--- config.mk ---
export PLATFORM = ihp-sg13g2
export DESIGN_NAME = demultiplexador_quatro
export DESIGN_NICKNAME = d
export VERILOG_FILES = /design/src/rtl/demultiplexador_quatro_pkg.sv /design/src/rtl/demultiplexador_quatro_canal_saida.sv /design/src/rtl/demultiplexador_quatro.sv
export SDC_FILE = /design/constraint.sdc
export NUM_CORES = 1
export LEC_CHECK = 0
export ABC_AREA = 1
export BUFFER_PORTS_ARGS = -buffer_cell sg13g2_buf_4
export CORE_MARGIN = 20
export CORE_UTILIZATION = 58
export CTS_CLUSTER_DIAMETER = 50
export DETAILED_ROUTE_END_ITERATION = 8
export GPL_TIMING_DRIVEN = 0
export PLACE_DENSITY_LB_ADDON = 0.1
export REMOVE_ABC_BUFFERS = 1
export SYNTH_ARGS = -nofsm -noshare
export SYNTH_HDL_FRONTEND = slang
export SYNTH_HIERARCHICAL = 1
export SYNTH_SLANG_ARGS = --single-unit
--- constraint.sdc ---
create_clock -name clock -period 2.9 [get_ports clock]
set_input_delay 0 -clock clock [delete_from_list [all_inputs] [get_ports clock]]
set_output_delay 0 -clock clock [all_outputs]
set_load 0.01 [all_outputs]
--- src/rtl/demultiplexador_quatro_pkg.sv ---
// Shared constants for the 1:4 demultiplexer: channel count, index width
// and the symbolic channel indices A..D.
package demultiplexador_quatro_pkg;

    localparam int NUM_CANAIS     = 4;
    localparam int LARGURA_INDICE = 2;

    localparam logic [LARGURA_INDICE-1:0] CANAL_A = 2'd0;
    localparam logic [LARGURA_INDICE-1:0] CANAL_B = 2'd1;
    localparam logic [LARGURA_INDICE-1:0] CANAL_C = 2'd2;
    localparam logic [LARGURA_INDICE-1:0] CANAL_D = 2'd3;

endpackage

--- src/rtl/demultiplexador_quatro_canal_saida.sv ---
// One-entry output holding register for a single demux channel.
// Load wins over drain, so a channel can take a new word every cycle.
module canal_saida #(
    parameter int LARGURA = 4
) (
    input  logic               clock,
    input  logic               reset,
    input  logic               load,
    input  logic               drain,
    input  logic [LARGURA-1:0] dadoNovo,
    output logic [LARGURA-1:0] dado,
    output logic               valido
);

    // Data is kept after a drain; drain is only meaningful while a word is held.
    always_ff @(posedge clock) begin
        if (reset) begin
            dado   <= '0;
            valido <= 1'b0;
        end else if (load) begin
            dado   <= dadoNovo;
            valido <= 1'b1;
        end else if (valido && drain) begin
            valido <= 1'b0;
        end
    end

endmodule

--- src/rtl/demultiplexador_quatro.sv ---
// 1:4 demultiplexer with valid/ready input and one holding register per
// channel; steering is manual (chave1:chave0) or round-robin (ponteiro).
module demultiplexador_quatro
    import demultiplexador_quatro_pkg::*;
#(
    parameter int LARGURA = 4
) (
    input  logic                      clock,
    input  logic                      reset,
    input  logic [LARGURA-1:0]        inX,
    input  logic                      inValido,
    output logic                      inPronto,
    input  logic                      chave0,
    input  logic                      chave1,
    input  logic                      modoAuto,
    output logic [LARGURA-1:0]        outA,
    output logic [LARGURA-1:0]        outB,
    output logic [LARGURA-1:0]        outC,
    output logic [LARGURA-1:0]        outD,
    output logic [NUM_CANAIS-1:0]     outValido,
    input  logic [NUM_CANAIS-1:0]     outPronto,
    output logic [LARGURA_INDICE-1:0] ponteiro
);

    logic [LARGURA_INDICE-1:0] alvo;
    logic                      aceite;
    logic [LARGURA-1:0]        dados [NUM_CANAIS];

    // No skipping: a busy target stalls input even if other channels are free.
    assign alvo     = modoAuto ? ponteiro : {chave1, chave0};
    assign inPronto = !outValido[alvo] | outPronto[alvo];
    assign aceite   = inValido & inPronto;

    for (genvar i = 0; i < NUM_CANAIS; i++) begin : gCanal
        canal_saida #(
            .LARGURA (LARGURA)
        ) uCanal (
            .clock    (clock),
            .reset    (reset),
            .load     (aceite && (alvo == LARGURA_INDICE'(i))),
            .drain    (outPronto[i]),
            .dadoNovo (inX),
            .dado     (dados[i]),
            .valido   (outValido[i])
        );
    end

    assign outA = dados[CANAL_A];
    assign outB = dados[CANAL_B];
    assign outC = dados[CANAL_C];
    assign outD = dados[CANAL_D];

    // Pointer advances only on auto-mode accepts and wraps naturally at 2 bits.
    always_ff @(posedge clock) begin
        if (reset) begin
            ponteiro <= CANAL_A;
        end else if (aceite && modoAuto) begin
            ponteiro <= ponteiro + 1'b1;
        end
    end

endmodule
==> results of run 1 <==
## per-layer routing
metal | vias up | share of wire, %
Metal1 | 627 | -
Metal2 | 537 | 54
Metal4 | 0 | 7.1
Metal3 | 54 | 39
Metal5 | - | 0
## cells in the mapped netlist (all sizes together)
library cell and number:
nor2 48, inv 18, a21oi 4, dfrbpq 22
nand2 29, nand3 8, nor3 19, nor2b 7
tiehi 5
## stage by stage
| stage | setup WS [ps] | utilization [%] | hold slack (ps) | cell area [sq um] | cells |
|---|---|---|---|---|---|
| 2_1_floorplan | 1710 | - | 52.7 | 2510 | 177 |
| 3_3_place_gp | 1570 | 78.6 | 207 | 3040 | 213 |
| 3_5_place_dp | 1480 | 79.2 | 209 | 3060 | 216 |
| 4_1_cts | 1460 | 82.8 | 1.57 | 3200 | 228 |
| 5_1_grt | 1310 | 83.2 | 30.8 | 3210 | 229 |
| 6_report | 1450 | 83.2 | 25.7 | 3210 | 229 |
## logic make-up after synthesis
group / share of synthesized area (%)
DFF: 45.1
other: 1.52
AOI/OAI and AO/OA: 1.52
and+or+nand+nor: 46.6
buffers and inverters: 5.24
## flip-flops by register name, indices dropped and copies added, names as in the netlist
register              count
gCanal.uCanal/valido      4
ponteiro                  2
gCanal.uCanal/dado       16
## critical path, cell delays in order, from the launching register on
cell and delay (ps):
dfrbpq_1 210, inv_1 60, nand2_1 50, nand2_1 140
nand2_2 80, nor2b_2 40, nor2_2 60, nand2_2 50
nand2_2 60, nand2_2 80, nor2_1 250, nor2_1 130
nor3_2 110
## layout make-up
class,instances,area [sq um],share of cell area [%]
multi-input combinational,115,1150,35.8
sequential,22,1080,33.6
timing repair buffer,45,642,20.0
tie,22,160,4.97
inverter,18,125,3.90
clock buffer,5,45.4,1.41
clock inverter,2,10.9,0.339
## path summary, 6_finish.rpt
path	to	slack, ps
hold / removal	gCanal[2].uCanal/valido$_SDFFE_PP0P_	30
setup reg to reg	gCanal[3].uCanal/dado[1]$_SDFFE_PP0P_	1450
hold reg to reg	gCanal[2].uCanal/valido$_SDFFE_PP0P_	340
setup / recovery	gCanal[3].uCanal/dado[1]$_SDFFE_PP0P_	1450
## what timing repair did
action | CTS | global route
endpoints found under the hold margin | 15 | 1
setup buffers | 0 | 0
hold buffers | 5 | 1
resized for setup | 0 | 0
## report_power, final
part / total (mW) / switching (mW) / internal [mW]
logic: 0.104 / 0.0553 / 0.0485
registers: 0.434 / 0.00686 / 0.427
clock network: 0.100 / 0.0636 / 0.0366
total: 0.638 / 0.126 / 0.512
==> impl_results.md, run 1 <==
- 1st-pass router iterations: 4
- Worst Hold Launch: outPronto[2]
- CP arrival: 1520 ps
- Synth top area share: 45.1%
- Pleak: 65.7 nW
- Clock sinks: 22
- VDD IR-drop max: 2000 uV
- Fin Clk Skew: 8.70 ps
- Final net count: 243
- CP Launch Type: flop
- Port-buffer cells: 36
- Largest net degree at the start of global routing: 9
- Sequential fraction of the synthesis area: 45.1%
- CP startpoint: ponteiro[1]$_SDFFE_PP0P_
- DR WL Metal3: 1.89 mm
- Metal2 Resource Use GR: 19.4%
- Yosys warnings: 7
- Status: finished, final reports clean
- Critical path class: reg -> reg
- H-tree lvl count: 2
- Largest cells by area after synthesis: dfrbpq_1 45%, nor3_2 11%, nor2_2 10%
- Reg2reg start: ponteiro[1]$_SDFFE_PP0P_
- Final WL: 4.86 mm
- Yosys reg bits: 22
- Wl on Metal2: 2.63 mm
- Max-cap viol count: 0
- Global-route wire length before repair: 7.88 mm
- Setup crit end kind: flop
- Fin. max-slew vios: 0
- Initial DRC count: 120
- Hold crit path type: in -> reg
- Max-fanout violation count: 0
- Core ar.: 0.00386 sq mm
- Synthesized area: 0.00239 sq mm
- Die X: 104 microns
- Clock transition at path regs: 60 ps
- Vias in the first global route: 1222
- Critical path data required time: 2970 ps
- Tapcells: 0
- Most frequent cells in the layout: 36 x buf_4, 26 x nor2_1, 22 x nor2_2, 22 x dfrbpq_1, 22 x tiehi
- Share of layout cells above drive strength 1: 43.7%
- GR Overflow Total: 0
- RSZ-0062 raised after global routing: false
- Initial antenna violation count: 0
- Relative slew slack: 88.1%
- RD Place Congestion: 0.510
- # setup viols final: 0
- Final Cycle Share: 50.0%
- Detailed placement HPWL: 4.02 mm
- Post-Route Setup TNS: 0 ps
- Routed WL per cell: 21.2 microns
- Metal3 usage: 8.61%
- R2R cell count: 12
- DRC violations left: 0
- Top Ports: 37
- GRT Total Usage: 6.75%
- # rows: 16
- Vias/cell: 5.32
- Routed wl Metal4: 347 microns
- Critical-path maximum fanout: 5
- Total power: 0.638 mW
- GR Util Metal4: 0.638%
- Worst skew pair latency: 200 ps
- PD cells: 199 mW/mm^2
- Commonest non-fill, non-tap cell in the layout: buf_4
- Number of diodes: 0
- Synthesized instance count: 160
- GR peak layer: Metal2
- Fin crit period: 1450 ps
- CTS Buf Count: 5
- Actual slew at the worst max-slew pin: 298 ps
- P&R area growth vs syn: 34.4%
- Final ANT Viol Nets: 0
- Hold Crit Depth: 4
- Die area: 0.0109 sq mm
- Clk root buf: buf_2
- Die span in y: 104 microns
- Synthesized area per cell: 14.9 sq um
- Final hold violations: 0
- Yosys top cell by area: dfrbpq_1
- Filler Cell Count: 151
- Starting Density: 61.9%
- Clock Path Buffers: 2
- Synth cell types: 15
- CTS tree: built
- Routed vias: 1218
- Achievable frequency: 0.690 GHz
(Power assumes the default switching activity.)
==> run 2: changes to the inputs <==
--- a/config.mk
+++ b/config.mk
@@ -8,7 +8,7 @@
 export ABC_AREA = 1
 export BUFFER_PORTS_ARGS = -buffer_cell sg13g2_buf_4
 export CORE_MARGIN = 20
-export CORE_UTILIZATION = 58
+export CORE_UTILIZATION = 53
 export CTS_CLUSTER_DIAMETER = 50
 export DETAILED_ROUTE_END_ITERATION = 8
 export GPL_TIMING_DRIVEN = 0
==> constraint.sdc (replaced) <==
create_clock -name clock -period 1.4 [get_ports clock]
set_input_delay 0 -clock clock [delete_from_list [all_inputs] [get_ports clock]]
set_output_delay 0 -clock clock [all_outputs]
set_load 0.01 [all_outputs]
==> impl_results.md, run 2 (synthesis results as in run 1) <==
- Status: finished, final reports clean
- RD Place Congestion: 0.508
- Slowest stage delay, CP: 210 ps
- Clock sinks: 22
- Routed vias: 1168
- Reg2reg start: ponteiro[0]$_SDFFE_PP0P_
- Critical-path maximum fanout: 8
- 1st-pass router iterations: 4
- Initial DRC count: 86
- Final WL: 4.86 mm
- Worst skew pair latency: 200 ps
- Fin area: 0.00324 sq mm
- Relative slew slack: 90.9%
- R2R cell count: 11
- PD cells: 410 mW/mm^2
- Buffers plus inverters on the worst setup path: 1
- Hold crit path type: in -> reg
- Final ANT Viol Nets: 0
- CP max-delay cell: dfrbpq_2
- Most Frequent Cell on Critical Path: nand2_2
- # setup viols final: 0
- Fin. max-slew vios: 0
- Number of diodes: 0
- Most flop-heavy register: gCanal.uCanal/dado
- Worst R2R Setup Slack: 90 ps
- Final hold violations: 0
- Critical path data required time: 1470 ps
- Final core utilization: 75.5%
- Port-buffer cells: 36
- Fin Clk Skew: 3.45 ps
- Fin crit period: 1310 ps
- CP arrival: 1390 ps
- P&R area growth vs syn: 35.5%
- CP startpoint: ponteiro[0]$_SDFFE_PP0P_
- DRC violations left: 0
- Max reg flops: 16
- Critical path's top delay family: simple AND/OR/NAND/NOR gates
- Largest net degree at the start of global routing: 9
- CP Launch Type: flop
- Vias/cell: 5.10
- Top Ports: 37
- Tapcells: 0
- Final net count: 243
- Die area: 0.0115 sq mm
- Pleak: 88.3 nW
- # rows: 17
- Die span in y: 107 microns
- R2R Path End: gCanal[0].uCanal/dado[2]$_SDFFE_PP0P_
- H-tree lvl count: 2
- Setup crit end kind: flop
- Max-cap viol count: 0
- RSZ-0062 raised after global routing: true
- GRT Total Usage: 6.02%
- CTS Buf Count: 5
- Area after DPL: 0.00306 sq mm
- Vias in the first global route: 1198
- Achievable frequency: 0.762 GHz
- Max-fanout violation count: 0
- VDD IR-drop max: 5070 uV
- Share of layout cells above drive strength 1: 48.0%
- Routed WL per cell: 21.2 microns
- Commonest non-fill, non-tap cell in the layout: buf_4
- CP Cell Sequence: nand2_2, nand2_2, nand3_1, nand2_2, inv_2, nand2_2, nand2_2, nand2_2, nor2_2, nor2_1, nor3_2
- Initial antenna violation count: 0
- Global-route wire length before repair: 7.40 mm
- Clock transition at path regs: 70 ps
- Detailed placement HPWL: 3.94 mm
- Die X: 107 microns
- CTS tree: built
- GR Overflow Total: 0
- Starting Density: 55.7%
- Final Cycle Share: 93.8%
- Critical path class: reg -> reg
- Core ar.: 0.00429 sq mm
- Actual slew at the worst max-slew pin: 227 ps
- Most frequent cells in the layout: 36 x buf_4, 28 x nor2_2, 22 x tiehi, 20 x nor2_1, 20 x dfrbpq_1
- WP depth: 11
- Clk root buf: buf_2
- Clock Path Buffers: 2
- Crit path to: gCanal[0].uCanal/dado[2]$_SDFFE_PP0P_
- Largest regs: gCanal.uCanal/dado (16), gCanal.uCanal/valido (4), ponteiro (2)
run 2: changes by cell type in the layout (fill, tap and decap cells not counted), sizes merged:
cell / previous run / this run
buf: 44 / 46
dlygate4sd3: 6 / 4
run 2: worst min-delay path by stage:
stage | start | to | cells past startpoint
floorplan | reset | gCanal[0].uCanal/valido$_SDFFE_PP0P_ | 1
CTS | inX[1] | gCanal[2].uCanal/dado[1]$_SDFFE_PP0P_ | 3
global route | outPronto[1] | gCanal[1].uCanal/valido$_SDFFE_PP0P_ | 4
finish | outPronto[3] | gCanal[3].uCanal/valido$_SDFFE_PP0P_ | 4
detailed placement | inX[3] | gCanal[1].uCanal/dado[3]$_SDFFE_PP0P_ | 3
global placement | inX[0] | gCanal[0].uCanal/dado[0]$_SDFFE_PP0P_ | 3
run 2: worst reg2reg max path: stages, from the launching register on:
cell	delay, ps
dfrbpq_2	210
nand2_2	60
nand2_2	140
nand3_1	100
nand2_2	90
inv_2	40
nand2_2	50
nand2_2	60
nand2_2	110
nor2_2	170
nor2_1	90
nor3_2	90
run 2: cell type report:
type	instances	area, sq um
clock inverters	2	10.9
fillers	203	1050
clock buffers	5	45.4
inverters	18	125
tie cells	22	160
flip-flops and latches	22	1080
multi-input cells	115	1180
repair buffers	45	640
run 2: timing repair:
item | in CTS | in global routing
endpoints found under the setup margin | 8 | 20
resized for setup | 0 | 9
pin swaps | 0 | 3
hold buffers | 2 | 2
hold endpoints to repair | 4 | 7
setup buffers | 0 | 2
run 2: per-layer routing:
layer | vias up | part of all wire, % | track usage, % | wire (microns)
Metal1 | 631 | - | - | -
Metal2 | 499 | 56 | 16.5 | 2730
Metal3 | 38 | 39 | 8.46 | 1910
Metal4 | 0 | 4.4 | 0.218 | 216
Metal5 | - | 0 | 0 | 0
run 2: through the flow:
stage	worst slack (ps)	hold slack (ps)	power, mW	cells	TNS, ps
2_1_floorplan	208	52.7	1.02	177	0
3_3_place_gp	54.7	207	1.11	213	0
3_5_place_dp	16.0	208	1.12	216	0
4_1_cts	-24.2	0.209	1.32	225	-142
5_1_grt	-56.0	3.96	1.38	229	-371
6_report	87.1	14.0	1.33	229	0
run 2: where the power goes:
part           total (mW)  internal, mW  switching (mW)
registers           0.900         0.886          0.0140
logic               0.216         0.101           0.115
clock network       0.213        0.0759           0.137
==> run 3: changes to the inputs <==
--- a/config.mk
+++ b/config.mk
@@ -9,7 +9,7 @@
 export BUFFER_PORTS_ARGS = -buffer_cell sg13g2_buf_4
 export CORE_MARGIN = 20
 export CORE_UTILIZATION = 53
-export CTS_CLUSTER_DIAMETER = 50
+export CTS_BUF_LIST = sg13g2_buf_16
 export DETAILED_ROUTE_END_ITERATION = 8
 export GPL_TIMING_DRIVEN = 0
 export PLACE_DENSITY_LB_ADDON = 0.1
==> impl_results.md, run 3 (synthesis results as in run 1) <==
- Number of diodes: 0
- Critical path data required time: 1400 ps
- Routed WL per cell: 21.9 microns
- RSZ-0062 raised after global routing: true
- Die X: 107 microns
- Initial DRC count: 118
- Global-route wire length before repair: 7.47 mm
- Actual slew at the worst max-slew pin: 231 ps
- PD cells: 545 mW/mm^2
- Fin. max-slew vios: 0
- VDD IR-drop max: 5430 uV
- Combinational share of power: 11.6%
- Final Cycle Share: 93.6%
- Largest net degree at the start of global routing: 9
- CP arrival: 1310 ps
- CTS tree: built
- Vias/cell: 5.00
- Status: finished, final reports clean
- Clk root buf: buf_16
- Max-cap viol count: 0
- Cts hold-fix bufs: 0
- Clock network power share: 39.1%
- Net Sw Frac: 17.9%
- Hold crit path type: in -> reg
- Critical-path maximum fanout: 8
- Starting Density: 55.7%
- Area after DPL: 0.00306 sq mm
- Tapcells: 0
- DP Worst Slack: 16.0 ps
- Core ar.: 0.00429 sq mm
- Clock transition at path regs: 20 ps
- 1st-pass router iterations: 4
- GRT Total Usage: 6.03%
- Clock sinks: 22
- Detailed placement HPWL: 3.94 mm
- Die span in y: 107 microns
- Top Ports: 37
- Pleak: 83.4 nW
- Placed cell count: 216
- Critical path class: reg -> reg
- Final net count: 241
- # setup viols final: 0
- Fin Clk Skew: 0.575 ps
- DRC violations left: 0
- Most frequent cells in the layout: 36 x buf_4, 31 x nor2_2, 22 x dfrbpq_1, 22 x tiehi, 17 x nor2_1
- Fin crit period: 1310 ps
- H-tree lvl count: 2
- RD Place Congestion: 0.508
- Post-Route Setup TNS: 0 ps
- Achievable frequency: 0.764 GHz
- Vias in the first global route: 1224
- Share of layout cells above drive strength 1: 49.3%
- P_int: 1.52 mW
- # rows: 17
- Initial antenna violation count: 0
- Worst skew pair latency: 130 ps
- Clock Path Buffers: 2
- Hold WS: 70.2 ps
- Max reg flops: 16
- Max-fanout violation count: 0
- Fin area: 0.00339 sq mm
- Commonest non-fill, non-tap cell in the layout: buf_4
- CP Launch Type: flop
- CTS Buf Count: 5
- GR Overflow Total: 0
- Final ANT Viol Nets: 0
- P&R area growth vs syn: 42.0%
- Sequential cell fraction of total power: 49.2%
- Most flop-heavy register: gCanal.uCanal/dado
- Final WL: 4.96 mm
- Die area: 0.0115 sq mm
- Routed vias: 1135
- Setup crit end kind: flop
- Port-buffer cells: 36
- Psw: 0.330 mW
- Largest regs: gCanal.uCanal/dado (16), gCanal.uCanal/valido (4), ponteiro (2)
- Final hold violations: 0
- Setup WS post-layout: 90.3 ps
- Relative slew slack: 90.8%
- Final Non-Filler Cells: 227
-- run 3: cell count changes in the layout (fill, tap and decap cells not counted) --
cell / delta
dlygate4sd3_1: -4
buf_8: +1
buf_16: +5
nor2_1: -3
buf_1: +1
nor2_2: +3
buf_2: -5
dfrbpq_2: -2
dfrbpq_1: +2
-- run 3: area by class of cell --
| type | instances | area (sq um) |
|---|---|---|
| flip-flops and latches | 22 | 1080 |
| fillers | 189 | 894 |
| clock buffers | 5 | 227 |
| multi-input cells | 115 | 1190 |
| repair buffers | 43 | 606 |
| inverters | 18 | 125 |
| tie cells | 22 | 160 |
| clock inverters | 2 | 10.9 |
-- run 3: routing by layer --
metal	GRT usage (%)	wire length [microns]
Metal5	0	0
Metal4	0.609	157
Metal3	8.59	1880
Metal2	16.0	2930
-- run 3: power groups by stage --
stage          Clock, mW  Combinational [mW]  Sequential [mW]
5_1_grt            0.749               0.234            0.912
3_3_place_gp           0               0.194            0.914
6_report           0.723               0.215            0.910
3_5_place_dp           0               0.202            0.915
2_1_floorplan          0              0.0972            0.918
4_1_cts            0.730               0.203            0.909
-- run 3: worst paths after layout --
| path | to | cells after the start | startpoint | slack [ps] |
|---|---|---|---|---|
| hold reg to reg | gCanal[1].uCanal/dado[0]$_SDFFE_PP0P_ | 2 | gCanal[1].uCanal/dado[0]$_SDFFE_PP0P_ | 300 |
| hold / removal | gCanal[1].uCanal/dado[3]$_SDFFE_PP0P_ | 3 | inX[3] | 70 |
| setup reg to reg | gCanal[0].uCanal/dado[1]$_SDFFE_PP0P_ | 11 | ponteiro[0]$_SDFFE_PP0P_ | 90 |
| setup / recovery | gCanal[0].uCanal/dado[1]$_SDFFE_PP0P_ | 11 | ponteiro[0]$_SDFFE_PP0P_ | 90 |
-- run 3: timing repair --
| item | 4_1_cts | 5_1_grt |
|---|---|---|
| setup buffers | 0 | 4 |
| endpoints found under the setup margin | 7 | 20 |
| gates resized for setup | 0 | 10 |
| pin swaps | 0 | 8 |
-- run 3: worst max-delay path, stage by stage, from the launching register on --
cell,delay [ps]
dfrbpq_1,190
nand2_2,70
nand2_2,140
nand3_1,90
nand2_2,80
inv_2,40
nand2_2,40
nand2_2,60
nand2_2,120
nor2_2,170
nor2_1,90
nor3_2,90
-- run 3: stage by stage --
step | util, % | total power [mW]
floorplan | - | 1.02
global placement | 70.8 | 1.11
detailed placement | 71.3 | 1.12
CTS | 76.9 | 1.84
global route | 79.1 | 1.90
finish | 79.1 | 1.85
